**src/rtl/scan_acc_pkg.sv**
```systemverilog
// Shared types and constants for the scan accumulator: FSM state encoding and
// the mode select values.
package scan_acc_pkg;

  typedef enum logic [1:0] {
    ST_IDLE = 2'd0,
    ST_RUN  = 2'd1,
    ST_DONE = 2'd2
  } state_e;

  localparam logic MODE_FIXED = 1'b0;
  localparam logic MODE_SCAN  = 1'b1;

endpackage : scan_acc_pkg

```
**src/rtl/scan_accumulator_chan_mux.sv**
```systemverilog
// CH:1 x W channel mux with an index-to-one-hot decoder on the same index;
// a parametrised generalisation of the old 4:1 mux and 2:4 decoder.
module chan_mux #(
  parameter int W    = 4,
  parameter int CH   = 4,
  parameter int SELW = $clog2(CH)
) (
  input  logic [CH*W-1:0] data_i,
  input  logic [SELW-1:0] idx_i,
  output logic [W-1:0]    data_o,
  output logic [CH-1:0]   onehot_o
);

  always_comb begin
    // NOTE: every output gets a default before the loop so no path leaves it
    // unassigned, which would otherwise infer a latch.
    data_o   = '0;
    onehot_o = '0;
    for (int k = 0; k < CH; k++) begin
      if (idx_i == SELW'(k)) begin
        data_o      = data_i[k*W +: W];
        onehot_o[k] = 1'b1;
      end
    end
  end

endmodule : chan_mux

```
**src/rtl/scan_accumulator.sv**
```systemverilog
// Sequential channel accumulator: sums CH samples (round-robin or one fixed
// channel) and hands the total to the display side over valid/ready.
module scan_accumulator
  import scan_acc_pkg::*;
#(
  parameter int W    = 4,
  parameter int CH   = 4,
  parameter int SELW = $clog2(CH)
) (
  input  logic              clk,
  input  logic              rst,
  input  logic [CH*W-1:0]   din,
  input  logic              mode,
  input  logic [SELW-1:0]   sel,
  input  logic              start,
  input  logic              clear,
  output logic              busy,
  output logic [CH-1:0]     onehot,
  output logic [W+SELW-1:0] sum,
  output logic              out_valid,
  input  logic              out_ready
);

  localparam int             SW       = W + SELW;
  localparam logic [SELW-1:0] CNT_LAST = SELW'(CH - 1);

  state_e            state_q;
  logic [SELW-1:0]   cnt_q;
  logic [SELW-1:0]   sel_q;
  logic              mode_q;
  logic [SW-1:0]     acc_q;
  logic [SW-1:0]     acc_d;
  logic              out_valid_q;

  logic [SELW-1:0]   ch;
  logic [W-1:0]      sample;
  logic [CH-1:0]     decode;

  assign ch = (mode_q == MODE_SCAN) ? cnt_q : sel_q;

  chan_mux #(
    .W   (W),
    .CH  (CH),
    .SELW(SELW)
  ) u_chan_mux (
    .data_i  (din),
    .idx_i   (ch),
    .data_o  (sample),
    .onehot_o(decode)
  );

  // CH * (2^W - 1) always fits in W+SELW bits, so the add never carries out.
  assign acc_d = acc_q + SW'(sample);

  always_ff @(posedge clk) begin
    // NOTE: state registers use non-blocking assignments so every register
    // sees the pre-edge values of the others, independent of statement order.
    if (rst) begin
      state_q     <= ST_IDLE;
      cnt_q       <= '0;
      sel_q       <= '0;
      mode_q      <= MODE_FIXED;
      acc_q       <= '0;
      out_valid_q <= 1'b0;
    end else if (clear) begin
      state_q     <= ST_IDLE;
      cnt_q       <= '0;
      acc_q       <= '0;
      out_valid_q <= 1'b0;
    end else begin
      case (state_q)
        ST_IDLE: begin
          if (start) begin
            state_q <= ST_RUN;
            cnt_q   <= '0;
            acc_q   <= '0;
            mode_q  <= mode;
            sel_q   <= sel;
          end
        end
        ST_RUN: begin
          acc_q <= acc_d;
          cnt_q <= cnt_q + 1'b1;
          if (cnt_q == CNT_LAST) begin
            state_q     <= ST_DONE;
            out_valid_q <= 1'b1;
          end
        end
        ST_DONE: begin
          if (out_ready) begin
            state_q     <= ST_IDLE;
            out_valid_q <= 1'b0;
          end
        end
        default: begin
          state_q     <= ST_IDLE;
          out_valid_q <= 1'b0;
        end
      endcase
    end
  end

  assign busy      = (state_q == ST_RUN);
  assign onehot    = busy ? decode : '0;
  assign sum       = acc_q;
  assign out_valid = out_valid_q;

endmodule : scan_accumulator

```
**config.mk**
```make
export PLATFORM = ihp-sg13g2
export DESIGN_NAME = scan_accumulator
export DESIGN_NICKNAME = d
export VERILOG_FILES = /design/src/rtl/scan_acc_pkg.sv /design/src/rtl/scan_accumulator_chan_mux.sv /design/src/rtl/scan_accumulator.sv
export SDC_FILE = /design/constraint.sdc
export NUM_CORES = 1
export LEC_CHECK = 0
export BUFFER_PORTS_ARGS = -buffer_cell sg13g2_buf_4
export CORE_ASPECT_RATIO = 0.75
export CORE_MARGIN = 30
export CORE_UTILIZATION = 40
export CTS_CLUSTER_SIZE = 4
export DETAILED_ROUTE_END_ITERATION = 8
export RECOVER_POWER = 100
export SLEW_MARGIN = 10
export SYNTH_ARGS = -nofsm -noshare
export SYNTH_HDL_FRONTEND = slang
export SYNTH_SLANG_ARGS = --single-unit
```
**constraint.sdc**
```tcl
create_clock -name clk -period 2.1 [get_ports clk]
set_input_delay 0.525 -clock clk [delete_from_list [all_inputs] [get_ports clk]]
set_output_delay 0.525 -clock clk [all_outputs]
set_load 0.005 [all_outputs]
```
==> summary.txt, run 1 <==
Num CTS Buffers -> 3
final WL -> 5193 um
top fanout value on the critical path -> 7
n_taps -> 0
Peak Freq -> 565.7 MHz
Antenna Nets Post-Route -> 0
Reg clk slew, reported paths -> 50 ps
Crit path top cell by count -> mux2_2
Post-synth top cells -> nor2_1, dfrbpq_1, a21oi_1
Place WS -> 239.5 ps
Core Area -> 5080 um2
Hold Startpoint -> sum[5]
Netlist Area Pre-Place -> 2139 um2
crit path launch type -> register
max-fanout violation count -> 0
Tmin final -> 1768 ps
DRT iter0 DRCs -> 41
Peak supply drop -> 0.002770 V
CP Launch Point -> mode_q
CTS tree -> built
Post-DP HPWL -> 4386 um
Skew-Pair Late Insertion Delay -> 180 ps
# hold bufs at CTS -> 0
dominant synthesized flop cell -> dfrbpq_1
final setup vio count -> 0
antenna violations before repair -> 0
fill count -> 317
drt pass-1 iters -> 4
final slew viol count -> 0
top-area cell type share of the netlist area -> 32.07%
Tot GR Track Use -> 4.013%
initial core utilization -> 42.11%
path type of the worst min-delay path -> register to register
Ports -> 36
total congestion overflow -> 0
hold worst-path end -> sum[5]
Pwr Total -> 0.0005792 W
Crit path max-delay family -> multiplexers
PortBufs -> 35
clk buf depth -> 2
share of cells above drive strength 1 -> 17.48%
Fin. Hold Viols -> 0
Data required, critical path -> 2140 ps
Least-Margin Pin Slew -> 420.7 ps
Worst Path Buf+Inv -> 1
Post-Syn Instances -> 153
die area -> 17810 um2
leakage power -> 158.1 nW
fin crit share -> 84.17%
crit-path max cell delay -> 270 ps
global-route wire length before repair -> 8229 um
slew margin rel. -> 83.22%
syn avg cell area -> 13.98 um2
P&R area growth vs syn -> 26.63%
H-tree levels -> 1
PD cells -> 213.8 nW/um2
Post-CTS Setup Repair Bufs -> 0
die height -> 123.3 um
Setup CP Type -> register to register
Post-CTS Resized -> 0
CTS Sinks -> 14
vias in the first global route -> 1292
largest net degree at the start of global routing -> 9
most common cell in the netlist -> nor2_1
unrepaired setup endpoints after global routing -> no
Final Skew -> 3.003 ps
Placement Rows -> 16
Yosys cell types -> 31
DR vias/cell -> 5.888
CTS root buf -> buf_4
CP max-delay cell -> dfrbpq_1
largest cells by area after synthesis -> dfrbpq_1, mux2_2, nor2_1
DRC errors left -> 0
CP Capture Type -> register
Final Wtd Congestion -> 0.5294
max-cap violations -> 0
Reg-to-Reg Start -> mode_q
ant diodes -> 0
cell taking the most area after synthesis -> dfrbpq_1
RR Endpoint -> sum[4]
register area share after synthesis -> 32.07%
Seq cells post-synth -> 14
Synth Warn # -> 1
die width -> 144.4 um
routed vias -> 1213
Worst R2R Path Depth -> 9
Worst Slack Setup Final -> 332.4 ps
hold path cells -> 2
TNS Setup -> 0 ps
status -> complete, no violations
Nets -> 232
crit-path cells -> buf_1 > mux2_1 > mux2_2 > mux2_2 > nand3_1 > a221oi_1 > nand2b_1 > a21oi_1 > nor4_1
Reg2Reg Setup Slack -> 330 ps
Critical Path AT -> 1800 ps
DR WL/cell -> 25.21 um
-- cell families after synthesis --
group                  count (synthesis)  synth area share [%]
AND/OR/NAND/NOR                       78                 32.07
AO/OA/AOI/OAI                         36                 17.46
flip-flops                            14                 32.07
buffers and inverters                 13                 7.465
multiplexers                           9                 9.247
XOR/XNOR                               2                 1.357
other                                  1                0.3393
-- sequential cells by signal, indices dropped and copies added, names as in the netlist --
register,count
state_q,2
cnt_q,2
sel_q,2
mode_q,1
out_valid,1
sum,6
-- per-stage QoR --
| step | cell area [um2] | instances | hold slack, ps | utilization [%] |
|---|---|---|---|---|
| finish | 2709 | 206 | 317.5 | 53.32 |
| global route | 2709 | 206 | 349.8 | 53.32 |
| CTS | 2722 | 206 | 331.4 | 53.57 |
| detailed placement | 2678 | 203 | 317.4 | 52.71 |
| global placement | 2678 | 203 | 301.7 | 52.71 |
| floorplan | 2234 | 166 | 290.1 | - |
-- routing by layer --
layer	part of all wire, %	track usage, %	routed length [um]	up-vias
Metal4	1.0	0	52	0
Metal1	-	-	-	651
Metal2	51	9.481	2652	539
Metal3	48	6.855	2489	23
Metal5	0	0	0	-
-- where the power goes --
group	switching [W]	total, W	internal (W)
logic	0.0000475	0.000100	0.0000528
clock network	0.0000565	0.000110	0.0000528
registers	0.00000401	0.000369	0.000365
total	0.000108	0.000579	0.000471
-- how the worst max path moves through the flow --
| stage | endpoint | slack (ps) | cells past startpoint |
|---|---|---|---|
| after detailed placement | sum[3] | 240 | 9 |
| after global placement | sum[3] | 320 | 9 |
| final | sum[4] | 330 | 9 |
| after global routing | sum[4] | 180 | 8 |
| after CTS | sum[4] | 380 | 9 |
| after floorplan | sum[3] | 420 | 8 |
-- cells in the final DEF, fill, tap and decap left out, types with 2 or more instances in the layout --
master / n
dfrbpq_1: 14
nor3_1: 5
inv_1: 7
o21ai_1: 7
nand3_1: 10
buf_4: 26
a21oi_1: 13
nand2b_1: 2
xnor2_1: 2
tiehi: 14
nand4_1: 2
buf_1: 8
a221oi_1: 3
nor2b_1: 10
nand2_1: 12
or2_1: 2
nand3b_1: 2
and2_1: 7
nor2_1: 21
dlygate4sd2_1: 12
a21o_1: 2
a22oi_1: 10
mux2_2: 7
-- area by class of cell --
cell class	count	area, um2	share of cell area, %
Multi-Input combinational cell	125	1274	47.02
Sequential cell	14	685.8	25.32
Timing Repair Buffer	43	566.1	20.90
Tie cell	14	101.6	3.751
Clock buffer	3	43.55	1.608
Inverter	7	38.10	1.407
-- worst register-to-register path, delay by kind of cell (launching register included) --
family	cells	stage delay [ps]
muxes	3	570
and+or+nand+nor	3	420
AOI/OAI and AO/OA	2	240
buffers and inverters	1	140
DFF	1	270
Power figures use the tool's default switching activity.
==> run 2: changes to the inputs <==
clock period = 1.8 ns   (was 2.1 ns; I/O delays follow)
==> run 2 against run 1 <==
  * Non-clock buffer count down 1
  * Sequential share of layout area up 0.084 points
  * Core utilization about the same
  * Sequential power up 17%
  * Maximum frequency up 6.6%
  * Clock skew down 2.6 ps
  * Total power up 17%
  * Register-to-register slack worse by 190 ps
==> summary.txt, run 2 (synthesis results as in run 1) <==
commonest non-fill, non-tap cell in the layout -> buf_4 (unchanged)
total congestion overflow -> 0 (unchanged)
largest net degree at the start of global routing -> 9 (unchanged)
TNS Setup -> 0 ps (unchanged)
hold path cells -> 2 (unchanged)
fin crit share -> 92.10% (was 84.17%)
Reg clk slew, reported paths -> 50 ps (about the same)
ant diodes -> 0 (unchanged)
final setup vio count -> 0 (unchanged)
most frequent cells in the layout -> buf_4, nor2_1, tiehi, a21oi_1, dfrbpq_1 (was buf_4, nor2_1, dfrbpq_1, tiehi, a21oi_1)
hold worst-path end -> sum[5] (unchanged)
antenna violations before repair -> 0 (unchanged)
top fanout value on the critical path -> 8 (was 7)
final WL -> 5255 um (was 5193 um)
Final Wtd Congestion -> 0.5307 (was 0.5294)
status -> complete, no violations (unchanged)
P&R area growth vs syn -> 26.55% (was 26.63%)
Peak supply drop -> 0.002600 V (was 0.002770 V)
crit-path max cell delay -> 280 ps (was 270 ps)
max FFs per register -> 6 (unchanged)
Place WS -> 42.06 ps (was 239.5 ps)
Tmin final -> 1658 ps (was 1768 ps)
Reg2Reg Setup Slack -> 140 ps (was 330 ps)
Nets -> 231 (was 232)
register area -> 687.7 um2 (was 685.8 um2)
Placement Rows -> 16 (unchanged)
max-fanout violation count -> 0 (unchanged)
Worst Slack Setup Final -> 142.3 ps (was 332.4 ps)
CTS tree -> built (unchanged)
Post-DP HPWL -> 4424 um (was 4386 um)
crit-path cells -> mux2_1 > mux2_2 > and3_1 > a221oi_1 > nand2_1 > a221oi_1 > nand3_1 > a21o_1 (was buf_1 > mux2_1 > mux2_2 > mux2_2 > nand3_1 > a221oi_1 > nand2b_1 > a21oi_1 > nor4_1)
fill count -> 291 (was 317)
Tot GR Track Use -> 3.970% (was 4.013%)
DR vias/cell -> 5.878 (was 5.888)
Worst R2R Path Depth -> 8 (was 9)
CTS root buf -> buf_4 (unchanged)
PD cells -> 249.3 nW/um2 (was 213.8 nW/um2)
initial core utilization -> 42.11% (unchanged)
CTS Sinks -> 14 (unchanged)
vias in the first global route -> 1254 (was 1292)
n_taps -> 0 (unchanged)
Reg-to-Reg Start -> sel_q[0] (was mode_q)
Fin. Hold Viols -> 0 (unchanged)
Core Area -> 5080 um2 (unchanged)
CP Capture Type -> register (unchanged)
die height -> 123.3 um (unchanged)
final slew viol count -> 0 (unchanged)
Final Skew -> 0.4121 ps (was 3.003 ps)
Critical Path AT -> 1720 ps (was 1800 ps)
# hold bufs at CTS -> 0 (unchanged)
max-cap violations -> 0 (unchanged)
CP max-delay cell -> dfrbpq_1 (unchanged)
Antenna Nets Post-Route -> 0 (unchanged)
PortBufs -> 35 (unchanged)
global-route wire length before repair -> 8200 um (was 8229 um)
clk buf depth -> 2 (unchanged)
die width -> 144.4 um (unchanged)
slew margin rel. -> 83.96% (was 83.22%)
Skew-Pair Late Insertion Delay -> 170 ps (was 180 ps)
H-tree levels -> 1 (unchanged)
Crit path top cell by count -> a221oi_1 (was mux2_2)
DRC errors left -> 0 (unchanged)
drt pass-1 iters -> 4 (unchanged)
die area -> 17810 um2 (unchanged)
share of cells above drive strength 1 -> 19.02% (was 17.48%)
DR WL/cell -> 25.63 um (was 25.21 um)
Peak Freq -> 603.2 MHz (was 565.7 MHz)
Data required, critical path -> 1870 ps (was 2140 ps)
leakage power -> 161.8 nW (was 158.1 nW)
Hold Startpoint -> sum[5] (unchanged)
Ports -> 36 (unchanged)
crit path launch type -> register (unchanged)
unrepaired setup endpoints after global routing -> no (unchanged)
Setup CP Type -> register to register (unchanged)
Least-Margin Pin Slew -> 402.1 ps (was 420.7 ps)
DRT iter0 DRCs -> 41 (unchanged)
RR Endpoint -> sum[3] (was sum[4])
Num CTS Buffers -> 3 (unchanged)
multi-input logic area -> 1283 um2 (was 1274 um2)
routed vias -> 1205 (was 1213)
path type of the worst min-delay path -> register to register (unchanged)
[run 2: timing repair]
item / CTS / global route
setup buffers: 0 / 0
resized for setup: 0 / 1
endpoints found under the setup margin: 0 / 2
[run 2: worst max-delay path: cells and delay by family, from the launching register on]
family / cells / cell delay, ps
DFF: 1 / 280
and+or+nand+nor: 3 / 350
AOI/OAI and AO/OA: 3 / 450
muxes: 2 / 460
[run 2: worst max path at each step]
stage	startpoint	end	slack, ps	depth (start not counted)
finish	sel_q[0]	sum[3]	140	8
global route	sel_q[0]	sum[4]	40	7
CTS	mode_q	sum[3]	150	9
detailed placement	din[4]	sum[3]	40	9
global placement	din[8]	sum[3]	110	9
floorplan	din[8]	sum[3]	190	8
[run 2: stage by stage]
step                hold slack (ps)  area [um2]  utilization [%]  cells  total power [W]
global route                  362.4        2707            53.29    205        0.0007015
floorplan                     290.1        2234                -    166        0.0005119
finish                        334.7        2707            53.29    205        0.0006748
detailed placement            327.2        2673            52.61    202        0.0005553
global placement              302.5        2673            52.61    202        0.0005515
CTS                           341.4        2716            53.46    205        0.0006804
[run 2: layout make-up]
cell class	count	share of cell area, %
sequential	14	25.40
multi-input combinational	125	47.39
timing repair buffer	42	20.44
inverter	7	1.408
clock buffer	3	1.609
tie	14	3.753
[run 2: metal layers]
layer / routed length [um] / part of all wire, % / vias to the layer above / global-route usage [%]
Metal1: - / - / 643 / -
Metal2: 2708 / 52 / 546 / 9.233
Metal3: 2502 / 48 / 16 / 6.894
Metal4: 44 / 0.84 / 0 / 0
Metal5: 0 / 0 / - / 0
[run 2: power breakdown]
part	internal, W	switching [W]	total [W]
Sequential	0.000427	0.00000557	0.000432
Combinational	0.0000611	0.0000556	0.000117
Clock	0.0000616	0.0000643	0.000126
Total	0.000549	0.000125	0.000675
==> run 3: changes to the inputs <==
CORE_AREA = 30 30 93 96   (was not set)
CORE_ASPECT_RATIO = not set   (was 0.75)
CORE_MARGIN = not set   (was 30)
CORE_UTILIZATION = not set   (was 40)
DIE_AREA = 0 0 123 126   (was not set)
PLACE_DENSITY = 0.74   (was not set)
SYNTH_HIERARCHICAL = 1   (was not set)
==> run 3 against run 2 <==
  * Flip-flop and latch count did not move
  * Combinational power decreased by 24%
  * Clock-buffer cell count unchanged
  * Die area is 13% lower
  * Sequential power is 1% lower
  * Design area is 13% lower
==> summary.txt, run 3 <==
top sig layer -> Metal4 (unchanged)
Num CTS Buffers -> 3 (unchanged)
TNS Setup -> 0 ps (unchanged)
Metal3 Wirelength -> 2097 um (was 2502 um)
Final Skew -> 8.739 ps (was 0.4121 ps)
Reg-to-Reg Start -> cnt_q[0] (was sel_q[0])
Fin. Hold Viols -> 0 (unchanged)
Hold Startpoint -> out_valid (was sum[5])
die height -> 126 um (was 123.3 um)
Pwr Total -> 0.0006147 W (was 0.0006748 W)
PD cells -> 260.4 nW/um2 (was 249.3 nW/um2)
DRC errors left -> 0 (unchanged)
Seq cells post-synth -> 14 (unchanged)
largest cells by area after synthesis -> dfrbpq_1, mux4_1, nor2_1 (was dfrbpq_1, mux2_2, nor2_1)
max-fanout violation count -> 0 (unchanged)
path type of the worst min-delay path -> register to register (unchanged)
Synth Warn # -> 4 (was 1)
die width -> 123 um (was 144.4 um)
drt pass-1 iters -> 4 (unchanged)
Reg clk slew, reported paths -> 90 ps (was 50 ps)
Antenna Nets Post-Route -> 0 (unchanged)
syn avg cell area -> 15.95 um2 (was 13.98 um2)
max-cap violations -> 0 (unchanged)
final slew viol count -> 0 (unchanged)
CP Capture Type -> register (unchanged)
share of cells above drive strength 1 -> 20.00% (was 19.02%)
Post-Syn Instances -> 116 (was 153)
antenna violations before repair -> 0 (unchanged)
clk buf depth -> 2 (unchanged)
PortBufs -> 35 (unchanged)
total congestion overflow -> 0 (unchanged)
top-area cell type share of the netlist area -> 37.06% (was 32.07%)
Nets -> 191 (was 231)
DR vias/cell -> 6.067 (was 5.878)
Data required, critical path -> 1870 ps (about the same)
commonest non-fill, non-tap cell in the layout -> buf_4 (unchanged)
Netlist Area Pre-Place -> 1851 um2 (was 2139 um2)
H-tree levels -> 1 (unchanged)
largest family of logic cells by synthesized area -> simple AND/OR/NAND/NOR gates (unchanged)
fraction of the mapped netlist area in compound gates -> 14.50% (was 17.46%)
most common cell in the netlist -> nor2_1 (unchanged)
dominant synthesized flop cell -> dfrbpq_1 (unchanged)
Tot GR Track Use -> 3.672% (was 3.970%)
Least-Margin Pin Slew -> 347.5 ps (was 402.1 ps)
XOR/XNOR Fraction of Synth Area -> 1.569% (was 1.357%)
CTS tree -> built (unchanged)
DR WL/cell -> 25.32 um (was 25.63 um)
Worst R2R Path Depth -> 7 (was 8)
Ports -> 36 (unchanged)
Skew-Pair Late Insertion Delay -> 180 ps (was 170 ps)
# hold bufs at CTS -> 0 (unchanged)
initial core utilization -> 46.15% (was 42.11%)
final setup vio count -> 0 (unchanged)
most frequent cells in the layout -> buf_4, nor2_1, dfrbpq_1, tiehi (was buf_4, nor2_1, tiehi, a21oi_1, dfrbpq_1)
Post-CTS Setup Repair Bufs -> 0 (unchanged)
Final Wtd Congestion -> 0.5675 (was 0.5307)
crit path launch type -> register (unchanged)
hold worst-path end -> out_valid (was sum[5])
ant diodes -> 0 (unchanged)
Tmin final -> 1635 ps (was 1658 ps)
top fanout value on the critical path -> 8 (unchanged)
Post-CTS Resized -> 0 (unchanged)
Post-DP HPWL -> 3568 um (was 4424 um)
register area share after synthesis -> 37.06% (was 32.07%)
DRT iter0 DRCs -> 79 (was 41)
post-synthesis mux area share -> 11.18% (was 9.247%)
vias in the first global route -> 947 (was 1254)
Peak Freq -> 611.5 MHz (was 603.2 MHz)
CTS root buf -> buf_2 (was buf_4)
Yosys cell types -> 30 (was 31)
leakage power -> 114.8 nW (was 161.8 nW)
n_taps -> 0 (unchanged)
largest net degree at the start of global routing -> 9 (unchanged)
multi-input logic area -> 987.0 um2 (was 1283 um2)
Setup CP Type -> register to register (unchanged)
register area -> 685.8 um2 (was 687.7 um2)
max FFs per register -> 6 (unchanged)
DR WL Metal4 -> 121 um (was 44 um)
fin crit share -> 90.85% (was 92.10%)
RR Endpoint -> sum[4] (was sum[3])
hold path cells -> 2 (unchanged)
Core Area -> 4010 um2 (was 5080 um2)
Simple-Gate Fraction of Synth Area -> 26.37% (was 32.07%)
cell taking the most area after synthesis -> dfrbpq_1 (unchanged)
Post-synth top cells -> nor2_1, dfrbpq_1, a21oi_1, o21ai_1, nand2_1 (was nor2_1, dfrbpq_1, a21oi_1)
Placement Rows -> 17 (was 16)
global-route wire length before repair -> 6357 um (was 8200 um)
status -> complete, no violations (unchanged)
Reg2Reg Setup Slack -> 160 ps (was 140 ps)
Metal2 Wirelength -> 1959 um (was 2708 um)
Critical Path AT -> 1700 ps (was 1720 ps)
Peak supply drop -> 0.001771 V (was 0.002600 V)
slew margin rel. -> 86.14% (was 83.96%)
unrepaired setup endpoints after global routing -> no (unchanged)
CTS Sinks -> 14 (unchanged)
P&R area growth vs syn -> 27.55% (was 26.55%)
die area -> 15500 um2 (was 17810 um2)
routed vias -> 1001 (was 1205)
final WL -> 4178 um (was 5255 um)
fill count -> 223 (was 291)
## run 3: cell types whose count changed after synthesis, sizes merged, moves of 4 or more
cell	previous run	this run
mux2	8	3
nand2	12	7
nand4	2	6
a22oi	10	3
nand3	10	4
nor2b	10	3
nor2	21	15
## run 3: critical path, stage by stage (launching register included)
cell and delay, ps:
dfrbpq_1 280, mux2_1 280, mux4_1 360, nor2_1 130, nor3_1 60, o21ai_1 170
nand4_1 150, a21oi_1 80
## run 3: metrics by stage
stage / hold WS, ps / cells / utilization, % / setup slack (ps) / area, um2
finish: 317.9 / 165 / 58.87 / 164.7 / 2361
global route: 360.3 / 165 / 58.87 / 50.76 / 2361
CTS: 330.4 / 165 / 59.19 / 175.0 / 2373
detailed placement: 307.6 / 162 / 58.51 / 211.3 / 2346
global placement: 299.4 / 162 / 58.51 / 249.9 / 2346
floorplan: 278.3 / 129 / - / 396.7 / 1945
## run 3: how the worst max path moves through the flow
stage               slack (ps)         to       start
global placement           250     sum[5]    cnt_q[0]
global route                50  onehot[1]  state_q[0]
floorplan                  400     sum[5]      mode_q
finish                     160     sum[4]    cnt_q[0]
CTS                        170     sum[4]    cnt_q[0]
detailed placement         210     sum[4]    cnt_q[0]
## run 3: cells by family after synthesis
logic type | Yosys count
other cells | 1
flops | 14
mux | 7
simple gates | 54
compound gates | 27
buf+inv | 11
xor+xnor | 2
## run 3: per-layer routing
layer / GRT usage, % / up-vias
Metal1: - / 518
Metal2: 8.545 / 455
Metal3: 6.326 / 28
Metal4: 0.08963 / 0
Metal5: 0 / -
## run 3: layout make-up
type                            count  share of cell area (%)
Clock buffer                        3                   1.153
Timing Repair Buffer               37                   21.83
Tie cell                           14                   4.304
Sequential cell                    14                   29.05
Multi-Input combinational cell     90                   41.81
Inverter                            7                   1.845
## run 3: report_power, final
| part | total [W] | switching (W) | internal [W] |
|---|---|---|---|
| clock | 0.0000996 | 0.0000658 | 0.0000338 |
| sequential | 0.000426 | 0.00000426 | 0.000422 |
| combinational | 0.0000888 | 0.0000404 | 0.0000484 |
